The PDK used here is IHP SG13G2 with a modified .lib file: the timing, capacitance and power values were changed, while the .lef, .gds and wire RC files are unchanged. All results below are for the modified .lib, and differ from what the original PDK gives.

$ cat config.mk
export PLATFORM = ihp-sg13g2
export DESIGN_NAME = deserializer_var
export DESIGN_NICKNAME = d
export VERILOG_FILES = /design/src/rtl/deser_pkg.sv /design/src/rtl/deserializer_var.sv
export SDC_FILE = /design/constraint.sdc
export NUM_CORES = 1
export LEC_CHECK = 0
export ABC_AREA = 1
export BUFFER_PORTS_ARGS = -buffer_cell sg13g2_buf_2
export CAP_MARGIN = 20
export CORE_MARGIN = 17
export CORE_UTILIZATION = 25
export DETAILED_ROUTE_END_ITERATION = 12
export GPL_ROUTABILITY_DRIVEN = 0
export LIB_FILES = /design/modified/sg13g2_stdcell_typ_1p20V_25C.lib
export SYNTH_ARGS = -nofsm -noshare
export SYNTH_HDL_FRONTEND = slang
export SYNTH_SLANG_ARGS = --single-unit
$ cat constraint.sdc
create_clock -name clk_i -period 1.1 [get_ports clk_i]
set_input_delay 0.22 -clock clk_i [delete_from_list [all_inputs] [get_ports clk_i]]
set_output_delay 0.22 -clock clk_i [all_outputs]
set_load 0.05 [all_outputs]
$ cat src/rtl/deser_pkg.sv
// Shared constants and state type for the variable-length deserializer.
package deser_pkg;

    localparam int DATA_W  = 16;
    localparam int MOD_W   = $clog2(DATA_W);
    localparam int MIN_LEN = 3;

    typedef enum logic {
        IDLE    = 1'b0,
        COLLECT = 1'b1
    } deser_state_t;

endpackage

$ cat src/rtl/deserializer_var.sv
// Serial-to-parallel stage: rebuilds MSB-first bursts framed by a valid strobe
// into a left-aligned word plus a bit count (0 encodes a full DATA_W word).
// Frames shorter than MIN_LEN are dropped and flagged on err_o.
module deserializer_var #(
    parameter int DATA_W  = deser_pkg::DATA_W,
    parameter int MIN_LEN = deser_pkg::MIN_LEN
) (
    input  logic                      clk_i,
    input  logic                      srst_i,
    input  logic                      data_i,
    input  logic                      data_val_i,
    output logic [DATA_W-1:0]         deser_data_o,
    output logic [$clog2(DATA_W)-1:0] deser_data_mod_o,
    output logic                      deser_data_val_o,
    output logic                      busy_o,
    output logic                      err_o
);
    import deser_pkg::*;

    localparam int CNT_W = $clog2(DATA_W);

    // Count value held while the last bit of a full word is being sampled.
    localparam logic [CNT_W-1:0] LAST_CNT = CNT_W'(DATA_W - 1);
    localparam logic [CNT_W-1:0] MIN_CNT  = CNT_W'(MIN_LEN);

    deser_state_t      state_reg;
    logic [CNT_W-1:0]  cnt_reg;
    logic [DATA_W-1:0] shift_reg;
    logic [DATA_W-1:0] word_reg;
    logic [CNT_W-1:0]  mod_reg;
    logic              val_reg;
    logic              err_reg;

    logic [CNT_W-1:0]  bit_idx;
    logic [DATA_W-1:0] shift_next;
    logic              full_hit;

    // Insert the incoming bit at the position selected by the running count.
    // cnt_reg is 0 in IDLE, so the first bit lands in the MSB.
    always_comb begin
        bit_idx             = LAST_CNT - cnt_reg;
        shift_next          = shift_reg;
        shift_next[bit_idx] = data_i;
        full_hit            = (cnt_reg == LAST_CNT);
    end

    // Frame collection FSM with registered word/count/strobe outputs.
    always_ff @(posedge clk_i) begin
        if (srst_i) begin
            state_reg <= IDLE;
            cnt_reg   <= '0;
            shift_reg <= '0;
            word_reg  <= '0;
            mod_reg   <= '0;
            val_reg   <= 1'b0;
            err_reg   <= 1'b0;
        end else begin
            val_reg <= 1'b0;
            err_reg <= 1'b0;
            case (state_reg)
                IDLE: begin
                    if (data_val_i) begin
                        shift_reg <= shift_next;
                        cnt_reg   <= CNT_W'(1);
                        state_reg <= COLLECT;
                    end
                end
                COLLECT: begin
                    if (data_val_i) begin
                        if (full_hit) begin
                            // Last bit of a full word: emit and be ready for
                            // a new first bit on the very next edge.
                            word_reg  <= shift_next;
                            mod_reg   <= '0;
                            val_reg   <= 1'b1;
                            shift_reg <= '0;
                            cnt_reg   <= '0;
                            state_reg <= IDLE;
                        end else begin
                            shift_reg <= shift_next;
                            cnt_reg   <= cnt_reg + CNT_W'(1);
                        end
                    end else begin
                        // Gap closes a partial frame; unfilled LSBs are
                        // already zero because shift_reg is cleared on close.
                        if (cnt_reg < MIN_CNT) begin
                            err_reg <= 1'b1;
                        end else begin
                            word_reg <= shift_reg;
                            mod_reg  <= cnt_reg;
                            val_reg  <= 1'b1;
                        end
                        shift_reg <= '0;
                        cnt_reg   <= '0;
                        state_reg <= IDLE;
                    end
                end
                default: state_reg <= IDLE;
            endcase
        end
    end

    assign deser_data_o     = word_reg;
    assign deser_data_mod_o = mod_reg;
    assign deser_data_val_o = val_reg;
    assign err_o            = err_reg;
    assign busy_o           = (cnt_reg != '0);

endmodule

$ cat ihp-sg13g2_excerpts/config.mk
# Excerpt of ihp-sg13g2/config.mk
# A value set with ?= is a default, which the design's own settings replace.
export DONT_USE_CELLS += \
sg13g2_lgcp_1 \
sg13g2_sighold \
sg13g2_slgcp_1 \
sg13g2_dfrbp_2
export MIN_ROUTING_LAYER    ?= Metal2
export MAX_ROUTING_LAYER    ?= Metal5
$ cat ihp-sg13g2_excerpts/tech.lef
# Excerpt of ihp-sg13g2/lef/sg13g2_tech.lef
LAYER Metal2
  TYPE ROUTING ;
  DIRECTION VERTICAL ;
  PITCH 0.48 ;
  WIDTH 0.20 ;
END Metal2
LAYER Metal3
  TYPE ROUTING ;
  DIRECTION HORIZONTAL ;
  PITCH 0.42 ;
  WIDTH 0.20 ;
END Metal3
LAYER Metal4
  TYPE ROUTING ;
  DIRECTION VERTICAL ;
  PITCH 0.48 ;
  WIDTH 0.20 ;
END Metal4
LAYER Metal5
  TYPE ROUTING ;
  DIRECTION HORIZONTAL ;
  PITCH 0.42 ;
  WIDTH 0.20 ;
END Metal5
# Excerpt of ihp-sg13g2/lef/sg13g2_stdcell.lef
SITE CoreSite
  CLASS CORE ;
  SIZE 0.48 BY 3.78 ;
END CoreSite
$ cat ihp-sg13g2_excerpts/setRC.tcl
# Excerpt of ihp-sg13g2/setRC.tcl
# kohm/um and pF/um, for estimates until the routed wires are extracted.
set_layer_rc -layer Metal2 -resistance 2.53519E-03 -capacitance 1.69121E-04
set_layer_rc -layer Metal3 -resistance 1.54329E-03 -capacitance 1.82832E-04
set_layer_rc -layer Metal4 -resistance 6.31424E-04 -capacitance 1.66454E-04
set_layer_rc -layer Metal5 -resistance 6.84051E-04 -capacitance 8.57431E-05
set_wire_rc -signal -resistance 2.07259E-03 -capacitance 1.73072E-04
set_wire_rc -clock -resistance 2.48603E-03 -capacitance 1.44812E-04
$ cat ihp-sg13g2_excerpts/modified/cells.lib
/* modified .lib (not the original values) */
/* Excerpt of the modified library that the flow read. It holds, for a selection of cell families,
   the type with the most total area after synthesis of run 1. Some cells of the worst setup path
   after synthesis of run 1 are included. Some of that path's arcs have their delay table, with only
   the index points near the path's slews and loads. Further tables are examples, with their first
   few index points only. Everything else is left out. */
/* /design/modified/sg13g2_stdcell_typ_1p20V_25C.lib (modified) */
library (sg13g2_stdcell_typ_1p20V_25C) {
  delay_model : table_lookup;
  capacitive_load_unit (1,pf);
  leakage_power_unit : "1pW";
  time_unit : "1ns";
  voltage_unit : "1V";
  input_threshold_pct_fall : 50;
  input_threshold_pct_rise : 50;
  nom_voltage : 1.2;
  output_threshold_pct_fall : 50;
  output_threshold_pct_rise : 50;
  slew_lower_threshold_pct_fall : 20;
  slew_lower_threshold_pct_rise : 20;
  slew_upper_threshold_pct_fall : 80;
  slew_upper_threshold_pct_rise : 80;
  power_lut_template (POWER_7x7ds1) {
    variable_1 : input_transition_time;
    variable_2 : total_output_net_capacitance;
  }
  lu_table_template (TIMING_DELAY_7x7ds1) {
    variable_1 : input_net_transition;
    variable_2 : total_output_net_capacitance;
  }
  power_lut_template (passive_POWER_7x1ds1) {
    variable_1 : input_transition_time;
  }
  cell (sg13g2_a21oi_1) {
    area : 9.072;
    cell_leakage_power : 74.41;
    pin (Y) {
      direction : "output";
      function : "!((A1*A2)+B1)";
      timing () {
        related_pin : "A1";
        timing_sense : negative_unate;
        timing_type : combinational;
        cell_rise (TIMING_DELAY_7x7ds1) {
          index_1 ("0.0186, 0.0966");
          index_2 ("0.001, 0.0234, 0.039");
          values ( \
            "0.045972, 0.175129, 0.263361", \
            "0.0711948, 0.206939, 0.295587" \
          );
        }
      }
    }
    pin (A1) {
      direction : "input";
      capacitance : 0.00289336;
      rise_capacitance : 0.00286648;
      fall_capacitance : 0.00292024;
    }
    pin (A2) {
      direction : "input";
      capacitance : 0.00292751;
      rise_capacitance : 0.00297199;
      fall_capacitance : 0.00288303;
    }
    pin (B1) {
      direction : "input";
      capacitance : 0.00276316;
      rise_capacitance : 0.00283085;
      fall_capacitance : 0.00269548;
    }
  }
  cell (sg13g2_and2_1) {
    area : 9.072;
    cell_leakage_power : 88.0704;
    pin (X) {
      direction : "output";
      function : "(A*B)";
      timing () {
        related_pin : "A";
        timing_sense : positive_unate;
        timing_type : combinational;
        cell_rise (TIMING_DELAY_7x7ds1) {
          index_1 ("0.0186, 0.0966");
          index_2 ("0.001, 0.0234");
          values ( \
            "0.0682864, 0.139134", \
            "0.101442, 0.173292" \
          );
        }
      }
    }
    pin (A) {
      direction : "input";
      capacitance : 0.0019832;
      rise_capacitance : 0.00198461;
      fall_capacitance : 0.00198178;
    }
    pin (B) {
      direction : "input";
      capacitance : 0.00197817;
      rise_capacitance : 0.00201981;
      fall_capacitance : 0.00193654;
    }
  }
  cell (sg13g2_buf_1) {
    area : 7.2576;
    cell_leakage_power : 62.8807;
    pin (X) {
      direction : "output";
      function : "A";
    }
    pin (A) {
      direction : "input";
      capacitance : 0.00192388;
      rise_capacitance : 0.00194882;
      fall_capacitance : 0.00189894;
    }
  }
  cell (sg13g2_buf_4) {
    area : 14.5152;
    pin (X) {
      direction : "output";
      function : "A";
      timing () {
        related_pin : "A";
        timing_sense : positive_unate;
        timing_type : combinational;
        cell_fall (TIMING_DELAY_7x7ds1) {
          index_1 ("0.0186, 0.0966");
          index_2 ("0.001, 0.0936");
          values ( \
            "0.0693135, 0.140577", \
            "0.110828, 0.183211" \
          );
        }
      }
    }
    pin (A) {
      direction : "input";
      capacitance : 0.00314683;
      rise_capacitance : 0.00328032;
      fall_capacitance : 0.00301334;
    }
  }
  cell (sg13g2_dfrbpq_1) {
    area : 48.9888;
    cell_leakage_power : 398.202;
    pin (Q) {
      direction : "output";
      function : "IQ";
      timing () {
        related_pin : "CLK";
        timing_sense : non_unate;
        timing_type : rising_edge;
        cell_rise (TIMING_DELAY_7x7ds1) {
          index_1 ("0.0186, 0.0966");
          index_2 ("0.001, 0.0234");
          values ( \
            "0.176633, 0.250358", \
            "0.219088, 0.293463" \
          );
        }
      }
    }
    pin (CLK) {
      direction : "input";
      capacitance : 0.00235423;
      rise_capacitance : 0.00252395;
      fall_capacitance : 0.00215622;
      internal_power () {
        rise_power (passive_POWER_7x1ds1) {
          index_1 ("0.0186, 0.0966");
          values ( \
            "0.0140294, 0.0135388" \
          );
        }
      }
    }
    pin (D) {
      direction : "input";
      capacitance : 0.00120668;
      rise_capacitance : 0.0011981;
      fall_capacitance : 0.00121526;
    }
    pin (RESET_B) {
      direction : "input";
      capacitance : 0.00432366;
      rise_capacitance : 0.0043321;
      fall_capacitance : 0.00431662;
    }
    ff (IQ,IQN) {
      clear : "RESET_B'";
      clocked_on : "CLK";
      next_state : "D";
    }
  }
  cell (sg13g2_inv_1) {
    area : 5.4432;
    cell_leakage_power : 51.0326;
    pin (Y) {
      direction : "output";
      function : "!(A)";
    }
    pin (A) {
      direction : "input";
      capacitance : 0.00226529;
      rise_capacitance : 0.00230617;
      fall_capacitance : 0.00222441;
    }
  }
  cell (sg13g2_inv_8) {
    area : 18.144;
    pin (Y) {
      direction : "output";
      function : "!(A)";
      timing () {
        related_pin : "A";
        timing_sense : negative_unate;
        timing_type : combinational;
        cell_rise (TIMING_DELAY_7x7ds1) {
          index_1 ("0.0186, 0.0966");
          index_2 ("0.001, 0.1872");
          values ( \
            "0.016495, 0.0854742", \
            "0.0303501, 0.128285" \
          );
        }
      }
    }
    pin (A) {
      direction : "input";
      capacitance : 0.0177361;
      rise_capacitance : 0.0180532;
      fall_capacitance : 0.0174189;
    }
  }
  cell (sg13g2_nand2_1) {
    area : 7.2576;
    cell_leakage_power : 34.1232;
    pin (Y) {
      direction : "output";
      function : "!(A*B)";
      internal_power () {
        related_pin : "B";
        rise_power (POWER_7x7ds1) {
          index_1 ("0.0186, 0.0966");
          index_2 ("0.001, 0.0234, 0.039");
          values ( \
            "0.00195651, 0.00210449, 0.00207974", \
            "0.0018035, 0.00196796, 0.00197317" \
          );
        }
      }
    }
    pin (A) {
      direction : "input";
      capacitance : 0.00279935;
      rise_capacitance : 0.00283981;
      fall_capacitance : 0.00275889;
    }
    pin (B) {
      direction : "input";
      capacitance : 0.00288878;
      rise_capacitance : 0.00300315;
      fall_capacitance : 0.00277439;
    }
  }
  cell (sg13g2_nand3_1) {
    area : 9.072;
    pin (Y) {
      direction : "output";
      function : "!(A*B*C)";
      timing () {
        related_pin : "A";
        timing_sense : negative_unate;
        timing_type : combinational;
        cell_fall (TIMING_DELAY_7x7ds1) {
          index_1 ("0.0186, 0.0966");
          index_2 ("0.001, 0.0234");
          values ( \
            "0.0452475, 0.18565", \
            "0.0715032, 0.223593" \
          );
        }
      }
    }
    pin (A) {
      direction : "input";
      capacitance : 0.00279338;
      rise_capacitance : 0.00282827;
      fall_capacitance : 0.00275849;
    }
    pin (B) {
      direction : "input";
      capacitance : 0.00291921;
      rise_capacitance : 0.00302146;
      fall_capacitance : 0.00281695;
    }
    pin (C) {
      direction : "input";
      capacitance : 0.00288979;
      rise_capacitance : 0.00300724;
      fall_capacitance : 0.00277235;
    }
  }
  cell (sg13g2_nor2_1) {
    area : 7.2576;
    cell_leakage_power : 37.3156;
    pin (Y) {
      direction : "output";
      function : "!(A+B)";
    }
    pin (A) {
      direction : "input";
      capacitance : 0.00237173;
      rise_capacitance : 0.0023495;
      fall_capacitance : 0.00239396;
    }
    pin (B) {
      direction : "input";
      capacitance : 0.00227687;
      rise_capacitance : 0.00233436;
      fall_capacitance : 0.00221937;
    }
  }
  cell (sg13g2_nor2_2) {
    area : 10.8864;
    pin (Y) {
      direction : "output";
      function : "!(A+B)";
      timing () {
        related_pin : "A";
        timing_sense : negative_unate;
        timing_type : combinational;
        cell_rise (TIMING_DELAY_7x7ds1) {
          index_1 ("0.0186, 0.0966, 0.174");
          index_2 ("0.001, 0.0234");
          values ( \
            "0.0484554, 0.13063", \
            "0.0771556, 0.168385", \
            "0.0917462, 0.197698" \
          );
        }
      }
    }
    pin (A) {
      direction : "input";
      capacitance : 0.00452659;
      rise_capacitance : 0.00449093;
      fall_capacitance : 0.00456225;
    }
    pin (B) {
      direction : "input";
      capacitance : 0.00437137;
      rise_capacitance : 0.00448587;
      fall_capacitance : 0.00425686;
    }
  }
  cell (sg13g2_o21ai_1) {
    area : 9.072;
    cell_leakage_power : 112.71;
    pin (Y) {
      direction : "output";
      function : "!((A1+A2)*B1)";
      timing () {
        related_pin : "A1";
        timing_sense : negative_unate;
        timing_type : combinational;
        cell_rise (TIMING_DELAY_7x7ds1) {
          index_1 ("0.0966, 0.174");
          index_2 ("0.001, 0.0234");
          values ( \
            "0.0705577, 0.189464", \
            "0.0842742, 0.209986" \
          );
        }
      }
      internal_power () {
        related_pin : "B1";
        rise_power (POWER_7x7ds1) {
          index_1 ("0.0186, 0.0966, 0.174");
          index_2 ("0.001, 0.0234");
          values ( \
            "0.00181245, 0.00236207", \
            "0.00164831, 0.00210947", \
            "0.001807, 0.00195466" \
          );
        }
      }
    }
    pin (A1) {
      direction : "input";
      capacitance : 0.0028321;
      rise_capacitance : 0.00290991;
      fall_capacitance : 0.00275429;
    }
    pin (A2) {
      direction : "input";
      capacitance : 0.0028061;
      rise_capacitance : 0.00296313;
      fall_capacitance : 0.00264907;
    }
    pin (B1) {
      direction : "input";
      capacitance : 0.00269609;
      rise_capacitance : 0.00277168;
      fall_capacitance : 0.0026205;
    }
  }
  cell (sg13g2_tiehi) {
    area : 7.2576;
    cell_leakage_power : 42.9689;
    pin (L_HI) {
      direction : "output";
      function : "1";
    }
  }
}
The following results are with the modified .lib, not the original.
## Yosys cells after proc, flatten, opt, wreduce, memory -nomap -nowiden

Cells that the tools add are included.

- Register bits: 43
- Latch bits: 0
- Bits in writable memories: 0
- Memory bits (read-only): 0
- Bits of input ports: 4
- Output and inout port bits: 23
- Word-level logic and storage cells: 47
- Memories: 0

- Add/sub/neg operators: 2
- Multipliers: 0
- Divide/modulo/power cells: 0
- $lt $le $gt $ge: 3
- Equal/unequal tests: 4
- Shift operators: 0
- Multiplexer cells: 25
- Bitwise logic cells: 1
- Reductions and logical operators: 5

Operators with widths:

| cell | number |
|---|---|
| $mux W16 | 6 |
| $pmux W16 S2 | 1 |
| $mux W4 | 6 |
| $bwmux W16 | 1 |
| $mux W1 | 8 |
| $pmux W4 S2 | 1 |
| $lt A4 B5 Y1 const B | 1 |
| $add A4 B1 Y4 const B | 1 |
| $demux W1 S4 | 1 |
| $eq A4 B4 Y1 const B | 1 |
| $ge A4 B1 Y1 const B | 1 |
| $lt A4 B2 Y1 const B | 1 |
| $ne A2 B2 Y1 const B | 2 |
| $reduce_bool A4 Y1 | 1 |
| $sub A4 B4 Y4 const A | 1 |
| $reduce_and A3 Y1 | 1 |
| $reduce_or A3 Y1 | 1 |
| $ne A2 B1 Y1 const B | 1 |
| $pmux W1 S2 | 1 |
| $reduce_or A2 Y1 | 1 |
| $logic_and A1 B1 Y1 | 1 |
| $not A1 Y1 | 1 |

## Longest topological paths before layout

Gate-level depths: netlist of run 1.

- Depth after elaboration: 9
- Depth in mapped cells: 10
- Mapped depth without buffers: 8

## Worst setup path before layout of run 1

No wires, ideal clock.

- Path type: register to register
- Start: reg cnt_reg[0]
- End: reg word_reg[15] (netlist: deser_data_o[15])
- Data arrival time: 0.970 ns
- Slack: -0.005 ns
- Cell stages (with the launch flop): 11
- Path buffers: 4
- Clock period less this slack: 1.105 ns
- Path through: dfrbpq_1 -> buf_8 -> nand2_2 -> o21ai_1 -> buf_2 -> nand3_1 -> buf_4 -> inv_8 -> buf_16 -> o21ai_1 -> nor2_2

- Cells in the longest elaborated chain, start to end: 8
- Elaborated cells on any way between the ends: 14
- Those cells by class: 1 x add/sub; 3 x order compare; 3 x eq/ne; 5 x mux; 2 x reduce/logical

Ends and longest elaborated chain:

| element | RTL line | text |
|---|---|---|
| start, declared | deserializer_var.sv:27 | `logic [CNT_W-1:0] cnt_reg;` |
| start signal, assigned | deserializer_var.sv:81 | `cnt_reg <= cnt_reg + CNT_W'(1);` |
| $sub A4 B4 Y4 | deserializer_var.sv:41 | `bit_idx = LAST_CNT - cnt_reg;` |
| $lt A4 B5 Y1 (implied by the code) / $ge A4 B1 Y1 (equally long branches) | deserializer_var.sv:43 | `shift_next[bit_idx] = data_i;` |
| $logic_and A1 B1 Y1 (implied by the code) | deserializer_var.sv:43 |  |
| $mux W1 (implied by the code) | deserializer_var.sv:43 |  |
| $demux W1 S4 | deserializer_var.sv:43 |  |
| $bwmux W16 | deserializer_var.sv:43 |  |
| $mux W16 | deserializer_var.sv:70 | `if (full_hit) begin` |
| $mux W16 | deserializer_var.sv:69 | `if (data_val_i) begin` |
| end signal, assigned | deserializer_var.sv:73 | `word_reg <= shift_next;` |
| end signal, assigned | deserializer_var.sv:89 | `word_reg <= shift_reg;` |
| end, declared | deserializer_var.sv:29 | `logic [DATA_W-1:0] word_reg;` |

Several ways; a longest one is shown, not always the timed one. The select of a mux whose other input is x is not followed.
A chain may end at the register's enable or synchronous reset.

## Worst setup path in the final report of run 1

- Start: reg cnt_reg[0]
- End: reg shift_reg[15]

- Cells in the longest elaborated chain, start to end: 9
- Elaborated cells on any way between the ends: 12
- Those cells by class: 1 x add/sub; 2 x order compare; 1 x eq/ne; 7 x mux; 1 x reduce/logical

Ends and longest elaborated chain:

| element | RTL line | text |
|---|---|---|
| $sub A4 B4 Y4 | deserializer_var.sv:41 |  |
| $lt A4 B5 Y1 (implied by the code) / $ge A4 B1 Y1 (equally long branches) | deserializer_var.sv:43 |  |
| $logic_and A1 B1 Y1 (implied by the code) | deserializer_var.sv:43 |  |
| $mux W1 (implied by the code) | deserializer_var.sv:43 |  |
| $demux W1 S4 | deserializer_var.sv:43 |  |
| $bwmux W16 | deserializer_var.sv:43 |  |
| $mux W16 | deserializer_var.sv:70 |  |
| $mux W16 | deserializer_var.sv:69 |  |
| $pmux W16 S2 * | deserializer_var.sv:60 | `case (state_reg)` |
| end signal, assigned | deserializer_var.sv:63 | `shift_reg <= shift_next;` |
| end signal, assigned | deserializer_var.sv:80 | `shift_reg <= shift_next;` |
| end, declared | deserializer_var.sv:28 | `logic [DATA_W-1:0] shift_reg;` |

Mark *: on every way between the ends. The rest lies on a longest branch, timed or not. The select of a mux whose other input is x is not followed.

## Use of the excerpt's cells after synthesis of run 1

Instances and area:

| cell | number | total area (sq um) |
|---|---|---|
| dfrbpq_1 | 43 | 2106.5 |
| o21ai_1 | 66 | 598.8 |
| nand2_1 | 43 | 312.1 |
| nor2_1 | 32 | 232.2 |
| inv_1 | 31 | 168.7 |
| nand3_1 | 17 | 154.2 |
| a21oi_1 | 12 | 108.9 |
| nor2_2 | 10 | 108.9 |
| buf_1 | 10 | 72.6 |
| and2_1 | 7 | 63.5 |
| inv_8 | 1 | 18.1 |
| buf_4 | 1 | 14.5 |
| tiehi | 1 | 7.3 |
| other types (7) | 41 | 471.7 |
| all cells | 315 | 4438.0 |

## Worst setup path after synthesis of run 1, arc by arc

No wires, ideal clock.

- Path type: register to register
- Clock arrival at the launching flip-flop: 0.0000 ns

Arcs:

| cell | arc | edges | input transition (ns) | output load (pF) | cell delay (ns) | arrival at the output (ns) |
|---|---|---|---|---|---|---|
| dfrbpq_1 | CLK->Q | rise->rise | 0.0000 | 0.0074 | 0.1875 | 0.1875 |
| buf_8 | A->X | rise->rise | 0.0472 | 0.0246 | 0.0877 | 0.2752 |
| nand2_2 | B->Y | rise->fall | 0.0300 | 0.0295 | 0.1031 | 0.3783 |
| o21ai_1 | A1->Y | fall->rise | 0.1096 | 0.0023 | 0.0796 | 0.4580 |
| buf_2 | A->X | rise->rise | 0.0528 | 0.0192 | 0.1116 | 0.5695 |
| nand3_1 | A->Y | rise->fall | 0.0570 | 0.0030 | 0.0713 | 0.6408 |
| buf_4 | A->X | fall->fall | 0.0581 | 0.0341 | 0.1160 | 0.7569 |
| inv_8 | A->Y | fall->rise | 0.0461 | 0.0324 | 0.0347 | 0.7916 |
| buf_16 | A->X | rise->rise | 0.0291 | 0.0295 | 0.0740 | 0.8656 |
| o21ai_1 | A2->Y | rise->fall | 0.0242 | 0.0046 | 0.0415 | 0.9072 |
| nor2_2 | A->Y | fall->rise | 0.0546 | 0.0012 | 0.0625 | 0.9696 |

- Data arrival time: 0.9696 ns
- Data required time: 0.9642 ns
- Slack: -0.0054 ns

The following results are with the modified .lib, not the original.
==> metrics.md, run 1 <==
| Metric | Value |
|---|---|
| Final hold vios | `0` |
| Maxcap violations | `0` |
| #FFs+latches synth | `between 40 and 50` |
| Failing checks | `setup timing` |
| Vias post-DR | `2388` |
| Synth unique cells | `20` |
| Metal2 Use GR | `0.1157` |
| Relative slew slack | `0.9078` |
| Maximum clock frequency | `0.8646 GHz` |
| Commonest cells in the netlist | `66 x o21ai_1, 43 x dfrbpq_1, 43 x nand2_1` |
| Initial DRC count | `approximately 120` |
| Number of diodes | `0` |
| Vias per Instance | `around 5.4` |
| Seq/Total Area, Yosys | `0.4747` |
| First-pass GRT wire length | `14900 um` |
| Die H | `167.2 um` |
| Well Taps | `0` |
| Final worst slack | `-0.05654 ns` |
| Count leader, synth | `o21ai_1` |
| TritonCTS buffer count | `9` |
| Post-route ant nets | `0` |
| Combinational share of power | `0.063` |
| IR drop worst, VDD | `slightly below 9000 uV` |
| Status | `finished with violations` |
| Crit Path Class | `reg2reg` |
| Initial Util | `0.2607` |
| Ranking of synthesized cells by area | `dfrbpq_1 47%, o21ai_1 13%, nand2_1 7.0%` |
| Total gr overflow | `0` |
| Slew at the pin closest to its max-slew limit | `0.2312 ns` |
| Reg clk slew, reported paths | `0.05 ns` |
| Skew-Pair Late Insertion Delay | `0.25 ns` |
| Largest family of logic cells by synthesized area | `simple AND/OR/NAND/NOR gates` |
| Num rows | `34` |
| Pint | `3.171 mW` |
| WP data arrival | `1.27 ns` |
| Mean area per synthesized cell | `14.09 um2` |
| Die W | `167.2 um` |
| H-tree levels | `3` |
| Hold_ws | `0.1360 ns` |
| P per Cell Area | `approximately 640 mW/mm2` |
| Root Driver | `buf_4` |
| Setup-failing EPs final | `10` |
| Initial antenna violation count | `0` |
| CTS tree | `built` |
| Top FF cell, synth | `dfrbpq_1` |
| Sink Count | `43` |
| Max-fanout violation count | `0` |
| Fin crit period | `1.157 ns` |
| Clk_skew | `0.01012 ns` |
| Metal3 Resource Use GR | `0.07748` |
| Largest net degree at the start of global routing | `9` |
| Xor and xnor area share after synthesis | `0` |
| P_sw | `0.4765 mW` |
| Share of layout cells above drive strength 1 | `0.2336` |
| Share of total power in sequential cells | `0.743` |
| Synthesis-to-layout area growth | `27.80%` |
| Worst Path Max Fanout | `4` |
| Leading area contributor after synthesis | `dfrbpq_1` |
| Multiplexer area fraction after synthesis | `0` |
| Wire per inst | `between 20 and 25 um` |
| Final nets | `442` |
| Final setup TNS | `-0.2398 ns` |
| Compound-Gate Fraction of Synth Area | `0.1627` |
| Post-synthesis instance total | `315` |
| Crit end category | `flop` |
| Critical Path RT | `1.22 ns` |
| GR Util All Layers | `0.04735` |
| Port bufs | `26` |
| Synth Warn # | `1` |
| Cell leakage power | `533.1 nW` |
| Io pins | `27` |
| DRT Pass-1 Iters | `4` |
| Dpl cells | `412` |
| RSZ-0062 raised after global routing | `true` |
| Post-DP HPWL | `7371 um` |
| DRC Markers | `0` |
| Core ar. | `0.01703 mm2` |
| Fill count | `1167` |
| Final period utilization | `1.051` |
| Sw Ratio | `0.1306` |
| Clock power frac | `0.194` |
| Global routing usage on Metal4 | `0.0006502` |
| Simple-gate share of the synthesized area | `0.2682` |
| Busiest layer in global routing | `Metal2` |
| Clk buf depth | `2` |
| Post-Layout Cell Count | `441` |
| Pre-CTS setup slack | `-0.02485 ns` |
| Overall Power | `between 3 and 4 mW` |
| Tightest Hold Check Type | `in2reg` |
| Vias in the first global route | `2402` |
| Share of the synthesized area in the top cell type | `0.4747` |
| WL final | `9558 um` |
| Fin. max-slew vios | `0` |
| Post-Syn Area | `0.004438 mm2` |
| Die footprint | `0.02797 mm2` |
| Critical Path Source Type | `flop` |
## placed cells by master, fill, tap and decap left out
cell type	n
buf_2	44
dfrbpq_1	38
inv_8	1
inv_2	3
a221oi_1	1
nand2_2	6
nand2b_1	16
buf_4	9
nor2_1	18
o21ai_1	66
buf_16	1
dfrbpq_2	5
tiehi	43
nand2_1	39
a21oi_2	1
a21oi_1	11
nor2_2	24
buf_8	9
nand4_1	14
nand3_1	17
buf_1	35
inv_1	33
and2_1	7
## what timing repair did
action	CTS	global route
gates resized for setup	18	38
setup buffers	2	13
hold buffers	0	0
cloned	0	0
setup endpoints to repair	25	33
pin swaps	2	9
## layer usage
layer / part of all wire / routed length (um)
Metal2: 0.51 / 4855
Metal3: 0.45 / 4285
Metal4: 0.044 / 417
Metal5: 0 / 0
## critical path: stages, from the launching register on
cell      delay [ns]
dfrbpq_2        0.23
buf_8           0.09
nor2_2          0.07
buf_2           0.10
buf_2           0.09
buf_8           0.08
nand3_1         0.12
buf_1           0.11
and2_1          0.07
o21ai_1         0.06
## cell type report
type / instances / area (um2) / share of cell area
Clock buffer: 9 / 130.6 / 0.02303
Clock inverter: 5 / 27.22 / 0.004798
Inverter: 32 / 192.3 / 0.03391
Multi-Input combinational cell: 220 / 1983 / 0.3496
Sequential cell: 43 / 2116 / 0.3730
Tie cell: 43 / 312.1 / 0.05502
Timing Repair Buffer: 89 / 910.8 / 0.1606
## through the flow
stage,area (um2),utilization
5_1_grt,5672,0.3331
3_3_place_gp,5126,0.3010
3_5_place_dp,5126,0.3010
4_1_cts,5387,0.3164
6_report,5672,0.3331
2_1_floorplan,4743,-
## final timing paths
| path | slack, ns | cells after the start | to | startpoint |
|---|---|---|---|---|
| max | -0.06 | 9 | shift_reg[15]$_SDFFE_PP0P_ | cnt_reg[0]$_SDFFE_PP0P_ |
| min | 0.14 | 2 | shift_reg[0]$_SDFFE_PP0P_ | srst_i |
| max reg2reg | -0.06 | 9 | shift_reg[15]$_SDFFE_PP0P_ | cnt_reg[0]$_SDFFE_PP0P_ |
| min reg2reg | 0.31 | 2 | deser_data_mod_o[1]$_SDFFE_PP0P_ | deser_data_mod_o[1]$_SDFFE_PP0P_ |
## kinds of logic (layout without fill, tap and decap cells)
kind of cell           count (synthesis)  after routing
AND/OR/NAND/NOR                      141            141
AO/OA/AOI/OAI                         79             79
buffers and inverters                 51            135
flip-flops                            43             43
other                                  1             43
## power by group through the flow
stage          clock network, mW  logic (mW)  registers (mW)
3_3_place_gp                   0       0.174            2.74
5_1_grt                    0.807       0.254            2.71
3_5_place_dp                   0       0.177            2.74
2_1_floorplan                  0       0.119            2.74
6_report                   0.706       0.231            2.71
4_1_cts                    0.734       0.196            2.71
Power figures use the tool's default switching activity.
==> run 2: changes to the inputs <==
CELL_PAD_IN_SITES_DETAIL_PLACEMENT = 1   (was unset)
CELL_PAD_IN_SITES_GLOBAL_PLACEMENT = 1   (was unset)
PLACE_DENSITY_LB_ADDON = 0.1   (was unset)
The following results are with the modified .lib, not the original.
==> run 2 against run 1 <==
  * The run still ends with setup timing unresolved
  * Sequential share of layout area down 1.7 points
  * Final cell count up 3.2%
  * First-iteration DRC count up 19%
  * Utilization up 1.5 points
  * Setup slack better by 0.015 ns
  * Highest routed layer unchanged
==> metrics.md, run 2 (synthesis gave the netlist of run 1 again) <==
| Metric | Value |
|---|---|
| Status | `finished with violations` |
| Failing checks | `setup timing` |
| Num rows | `34 (unchanged)` |
| Die W | `167.2 um (unchanged)` |
| Setup-failing EPs final | `3 (-7)` |
| Commonest non-fill, non-tap cells in the layout | `66 x o21ai_1, 44 x buf_2, 43 x tiehi` |
| Pint | `3.190 mW (+0.59%)` |
| Reg clk slew, reported paths | `0.06 ns (about the same)` |
| Maxcap violations | `0 (unchanged)` |
| Initial DRC count | `147 (+19%)` |
| Vias per Instance | `5.310 (-1.9%)` |
| Post-Layout Cell Count | `455 (+3.2%)` |
| WP data arrival | `0.92 ns (-0.35 ns)` |
| Sw Ratio | `0.1392 (+0.008626)` |
| Cell leakage power | `492.3 nW (-7.7%)` |
| Metal4 wire length | `142 um (-66%)` |
| P per Cell Area | `624.7 mW/mm2 (-2.9%)` |
| Largest net degree at the start of global routing | `9 (unchanged)` |
| DRC Markers | `0 (unchanged)` |
| Final core utilization | `0.3485 (+0.01534)` |
| Total gr overflow | `0 (unchanged)` |
| R2r worst-path depth | `9 (unchanged)` |
| Most common cell after layout, fill and taps aside | `o21ai_1` |
| Core ar. | `0.01703 mm2 (unchanged)` |
| Root Driver | `buf_4` |
| GR Util All Layers | `0.05562 (+0.008278)` |
| H-tree levels | `3 (unchanged)` |
| Share of layout cells above drive strength 1 | `0.2835 (+0.04996)` |
| Post-DP HPWL | `8627 um (+17%)` |
| Critical Path Source Type | `flop` |
| Worst Setup EP | `busy_o` |
| Pre-CTS setup slack | `-0.1074 ns (-0.08256 ns)` |
| Vias in the first global route | `2648 (+10%)` |
| Clk buf depth | `2 (unchanged)` |
| Fill count | `1309 (+12%)` |
| R2R Path Start | `cnt_reg[1]$_SDFFE_PP0P_` |
| Final hold vios | `0 (unchanged)` |
| Crit Path Class | `reg2out` |
| Io pins | `27 (unchanged)` |
| Wire per inst | `24.90 um (+15%)` |
| First-pass GRT wire length | `17430 um (+17%)` |
| Die footprint | `0.02797 mm2 (unchanged)` |
| Number of diodes | `0 (unchanged)` |
| Area of the multi-input gates | `0.002043 mm2 (+3.0%)` |
| Maximum clock frequency | `0.8757 GHz (+1.3%)` |
| Worst Path Max Fanout | `3 (-1)` |
| Slew at the pin closest to its max-slew limit | `0.2172 ns (-0.01392 ns)` |
| RSZ-0062 raised after global routing | `true` |
| Fin. max-slew vios | `0 (unchanged)` |
| Critical Path RT | `0.88 ns (-0.34 ns)` |
| Max-fanout violation count | `0 (unchanged)` |
| FF-to-FF setup slack | `-0.03 ns (+0.03 ns)` |
| Crit end category | `output port` |
| Vias post-DR | `2416 (+1.2%)` |
| Die H | `167.2 um (unchanged)` |
| Fin crit period | `1.142 ns (-0.01463 ns)` |
| WL final | `11330 um (+19%)` |
| Metal3 WL | `5106 um (+19%)` |
| Hold_ws | `0.1213 ns (-0.01465 ns)` |
| Wire length on Metal2 | `6079 um (+25%)` |
| Port bufs | `26 (unchanged)` |
| P_sw | `0.5161 mW (+8.3%)` |
| Clock power frac | `0.197 (+0.003)` |
| Register area | `0.002114 mm2 (about the same)` |
| Design area | `0.005933 mm2 (+4.6%)` |
| Worst Hold Launch | `srst_i` |
| Initial antenna violation count | `0 (unchanged)` |
| Relative slew slack | `0.9134 (+0.005553)` |
| Clk_skew | `0.01184 ns (+0.001720 ns)` |
| Share of total power in sequential cells | `0.730 (-0.013)` |
| Sink Count | `43 (unchanged)` |
| Well Taps | `0 (unchanged)` |
| Final worst slack | `-0.04191 ns (+0.01463 ns)` |
| Combinational share of power | `0.073 (+0.010)` |
| DRT Pass-1 Iters | `4 (unchanged)` |
| Tightest Hold Check Type | `in2reg` |
| TritonCTS buffer count | `9 (unchanged)` |
| Final nets | `456 (+3.2%)` |
| IR drop worst, VDD | `4607 uV (-48%)` |
| Reg2reg end | `deser_data_o[7]$_SDFFE_PP0P_` |
| Post-route ant nets | `0 (unchanged)` |
| Critical path origin | `cnt_reg[1]$_SDFFE_PP0P_` |
| Initial Util | `0.2607 (unchanged)` |
| Skew-Pair Late Insertion Delay | `0.26 ns (about the same)` |
| Synthesis-to-layout area growth | `33.69%` |
| CTS tree | `built` |
| Dpl cells | `429 (+4.1%)` |
| Post-Place Cell Area | `0.005253 mm2 (+2.5%)` |
| Final period utilization | `1.038 (-0.01330)` |
[run 2: timing repair]
item,in CTS,in global routing
setup buffers,4,9
gates resized for setup,25,65
hold buffers,0,0
pin swaps,7,24
setup endpoints to repair,27,42
[run 2: critical path, cell delays in order, from the launching register on]
cell and delay [ns]:
dfrbpq_2 0.23, buf_8 0.09, nor2_2 0.08, buf_2 0.11
nand2_2 0.06, buf_8 0.10
[run 2: metrics by stage]
| step | TNS (ns) | total power, mW |
|---|---|---|
| global placement | -0.4870 | 2.940 |
| global route | -1.218 | 3.821 |
| CTS | -0.05176 | 3.691 |
| finish | -0.07845 | 3.706 |
| floorplan | -0.04849 | 2.864 |
| detailed placement | -0.8337 | 2.940 |
[run 2: worst min path at each step]
stage,end,slack (ns),cells past startpoint
5_1_grt,shift_reg[0]$_SDFFE_PP0P_,0.1,2
4_1_cts,shift_reg[0]$_SDFFE_PP0P_,0.11,2
6_report,shift_reg[0]$_SDFFE_PP0P_,0.12,2
3_5_place_dp,deser_data_mod_o[0]$_SDFFE_PP0P_,0.30,2
3_3_place_gp,deser_data_mod_o[1]$_SDFFE_PP0P_,0.30,2
2_1_floorplan,cnt_reg[1]$_SDFFE_PP0P_,0.28,1
[run 2: area by class of cell]
| cell class | count | share of cell area |
|---|---|---|
| Sequential cell | 43 | 0.3563 |
| Multi-Input combinational cell | 220 | 0.3443 |
| Timing Repair Buffer | 103 | 0.1847 |
| Tie cell | 43 | 0.05260 |
| Inverter | 32 | 0.03547 |
| Clock buffer | 9 | 0.02202 |
| Clock inverter | 5 | 0.004587 |
[run 2: power by group through the flow]
stage / Clock [mW] / Combinational, mW / Sequential [mW]
2_1_floorplan: 0 / 0.119 / 2.74
3_3_place_gp: 0 / 0.197 / 2.74
3_5_place_dp: 0 / 0.196 / 2.74
4_1_cts: 0.764 / 0.223 / 2.70
5_1_grt: 0.822 / 0.297 / 2.70
6_report: 0.730 / 0.270 / 2.71
[run 2: routing by layer]
layer   up-vias  part of all wire  global-route usage
Metal5        -                 0                   0
Metal4        0             0.013                   0
Metal3       25              0.45             0.09155
Metal2     1082              0.54              0.1361
Metal1     1309                 -                   -
==> run 3: changes to the inputs <==
CAP_MARGIN = unset   (was 20)
CTS_CLUSTER_SIZE = 4   (was unset)
clock period = 0.9 ns   (was 1.1 ns; I/O delays follow)
The following results are with the modified .lib, not the original.
==> run 3 against run 2 <==
  * The run still ends with setup timing unresolved
  * Die area is the same
  * Design area rose by 4.4%
  * Combinational power rose by 13%
  * Sequential share of layout area decreased by 1.5 points
  * Utilization up 1.5 points
  * Routed wire length rose by 0.34%
  * Sequential power increased by 22%
  * Final cell count is 7.7% higher
  * Clock skew is essentially flat
  * Largest cell class unchanged
  * Highest routed layer unchanged
==> metrics.md, run 3 (synthesis gave the netlist of run 1 again) <==
| Metric | Value |
|---|---|
| Most common cell after layout, fill and taps aside | `buf_1` |
| Post-Layout Cell Count | `490 (+7.7%)` |
| Critical Path RT | `1.03 ns (+0.15 ns)` |
| Largest net degree at the start of global routing | `9 (unchanged)` |
| WL final | `11370 um (+0.34%)` |
| R2R Path Start | `cnt_reg[2]$_SDFFE_PP0P_` |
| Cts-stage hold buffer count | `0 (unchanged)` |
| Share of layout cells above drive strength 1 | `0.2571 (-0.02637)` |
| Vias post-DR | `2493 (+3.2%)` |
| Skew-Pair Late Insertion Delay | `0.26 ns (about the same)` |
| WHS Path Cells | `3 (+1)` |
| Sink Count | `43 (unchanged)` |
| Worst Path Max Fanout | `8 (+5)` |
| Critical Path Source Type | `flop` |
| GR Util All Layers | `0.05679 (+0.001163)` |
| Slew at the pin closest to its max-slew limit | `0.2313 ns (+0.01406 ns)` |
| Final worst slack | `-0.2576 ns (-0.2157 ns)` |
| Wire per inst | `23.20 um (-6.8%)` |
| Number of diodes | `0 (unchanged)` |
| Metal3 WL | `5180 um (+1.4%)` |
| Port bufs | `26 (unchanged)` |
| Well Taps | `0 (unchanged)` |
| Post-DP HPWL | `8915 um (+3.3%)` |
| Global routing usage on Metal4 | `0 (unchanged)` |
| Wire length on Metal2 | `6117 um (+0.63%)` |
| Maximum clock frequency | `0.8638 GHz` |
| Num rows | `34 (unchanged)` |
| Worst Hold Launch | `srst_i` |
| Die footprint | `0.02797 mm2 (unchanged)` |
| R2r worst-path depth | `9 (unchanged)` |
| DRT Pass-1 Iters | `4 (unchanged)` |
| Initial antenna violation count | `0 (unchanged)` |
| Initial Util | `0.2607 (unchanged)` |
| Fin crit period | `about 1.2 ns` |
| Crit end category | `flop` |
| Post-route ant nets | `0 (unchanged)` |
| Setup-failing EPs final | `41 (+38)` |
| Final period utilization | `1.286` |
| Synthesis-to-layout area growth | `39.53%` |
| Clk_skew | `0.01218 ns (+0.0003388 ns)` |
| DRC Markers | `0 (unchanged)` |
| Clk buf depth | `2 (unchanged)` |
| Io pins | `27 (unchanged)` |
| Crit Path Class | `reg2reg` |
| CTS tree | `built` |
| Hold path endpoint | `shift_reg[0]$_SDFFE_PP0P_` |
| FF-to-FF setup slack | `-0.26 ns (-0.23 ns)` |
| H-tree levels | `3 (unchanged)` |
| Die W | `167.2 um (unchanged)` |
| Die H | `167.2 um (unchanged)` |
| Final hold vios | `0 (unchanged)` |
| Tightest Hold Check Type | `in2reg` |
| P per Cell Area | `728.5 mW/mm2 (+17%)` |
| Initial DRC count | `81 (-45%)` |
| Root Driver | `buf_4` |
| RSZ-0062 raised after global routing | `true` |
| IR drop worst, VDD | `5824 uV (+26%)` |
| Final setup TNS | `-8.964 ns (-8.886 ns)` |
| First-pass GRT wire length | `17810 um (+2.2%)` |
| Design area | `0.006193 mm2 (+4.4%)` |
| Busiest layer in global routing | `Metal2` |
| Commonest non-fill, non-tap cells in the layout | `68 x buf_1, 66 x o21ai_1, 53 x buf_2` |
| Fin. max-slew vios | `0 (unchanged)` |
| Relative slew slack | `0.9078 (-0.005607)` |
| Dpl cells | `463 (+7.9%)` |
| Reg clk slew, reported paths | `0.06 ns (about the same)` |
| Failing checks | `setup timing` |
| Metal4 wire length | `70 um (-51%)` |
| Status | `finished with violations` |
| Core ar. | `0.01703 mm2 (unchanged)` |
| WP data arrival | `1.29 ns (+0.37 ns)` |
| Max-fanout violation count | `0 (unchanged)` |
| Vias in the first global route | `2768 (+4.5%)` |
| Final nets | `491 (+7.7%)` |
| Post-Place Cell Area | `0.005534 mm2 (+5.4%)` |
| Metal3 Resource Use GR | `0.09525 (+0.003701)` |
| Total gr overflow | `0 (unchanged)` |
| Reg2reg end | `shift_reg[7]$_SDFFE_PP0P_` |
| Metal2 Use GR | `0.1365 (+0.0004876)` |
| Vias per Instance | `5.088 (-4.2%)` |
| TritonCTS buffer count | `9 (unchanged)` |
| Cell leakage power | `482.3 nW (-2.0%)` |
| Overall Power | `4.511 mW (+22%)` |
| Maxcap violations | `0 (unchanged)` |
run 3: cell types whose count changed in the layout (fill, tap and decap cells not counted), sizes merged:
cell  before  now
buf      112  147
run 3: final cells by class:
| class | instances | area (um2) |
|---|---|---|
| repair buffers | 138 | 1370 |
| flip-flops and latches | 43 | 2112 |
| multi-input cells | 220 | 2016 |
| clock buffers | 9 | 130.6 |
| fillers | 1285 | 10830 |
| tie cells | 43 | 312.1 |
| inverters | 32 | 225.0 |
| clock inverters | 5 | 27.22 |
run 3: timing repair:
item | in CTS | in global routing
pin swaps | 24 | 25
hold endpoints to repair | 0 | 0
endpoints found under the setup margin | 43 | 45
cloned | 0 | 0
gates resized for setup | 46 | 30
setup buffers | 10 | 8
run 3: where the power goes:
| part | total (mW) | switching, mW | internal (mW) |
|---|---|---|---|
| clock | 0.897 | 0.441 | 0.456 |
| combinational | 0.306 | 0.181 | 0.126 |
| sequential | 3.31 | 0.00971 | 3.30 |
| total | 4.51 | 0.631 | 3.88 |
run 3: worst max-delay path by stage:
| stage | end | from |
|---|---|---|
| CTS | busy_o | cnt_reg[2]$_SDFFE_PP0P_ |
| global placement | deser_data_mod_o[1]$_SDFFE_PP0P_ | cnt_reg[2]$_SDFFE_PP0P_ |
| global route | deser_data_o[14]$_SDFFE_PP0P_ | cnt_reg[2]$_SDFFE_PP0P_ |
| detailed placement | shift_reg[3]$_SDFFE_PP0P_ | cnt_reg[3]$_SDFFE_PP0P_ |
| finish | shift_reg[7]$_SDFFE_PP0P_ | cnt_reg[2]$_SDFFE_PP0P_ |
| floorplan | deser_data_o[15]$_SDFFE_PP0P_ | cnt_reg[0]$_SDFFE_PP0P_ |
run 3: per-layer routing:
| layer | up-vias | share of wire |
|---|---|---|
| Metal4 | 0 | 0.0062 |
| Metal3 | 10 | 0.46 |
| Metal5 | - | 0 |
| Metal1 | 1377 | - |
| Metal2 | 1106 | 0.54 |
run 3: worst max-delay path, cell delays in order (launching register included):
cell and delay (ns):
dfrbpq_2 0.24, buf_2 0.09, nand2_2 0.05, o21ai_1 0.13, buf_2 0.14, nand2_2 0.06
nand3_1 0.06, buf_2 0.11, buf_8 0.10, o21ai_1 0.04
run 3: stage by stage:
step                setup slack (ns)  utilization  hold WS (ns)
floorplan                    -0.2054            -        0.2362
global placement             -0.2186       0.3250        0.2971
detailed placement           -0.2300       0.3250        0.3031
CTS                          -0.2768       0.3546        0.1799
global route                 -0.3718       0.3637        0.1957
finish                       -0.2576       0.3637        0.2034
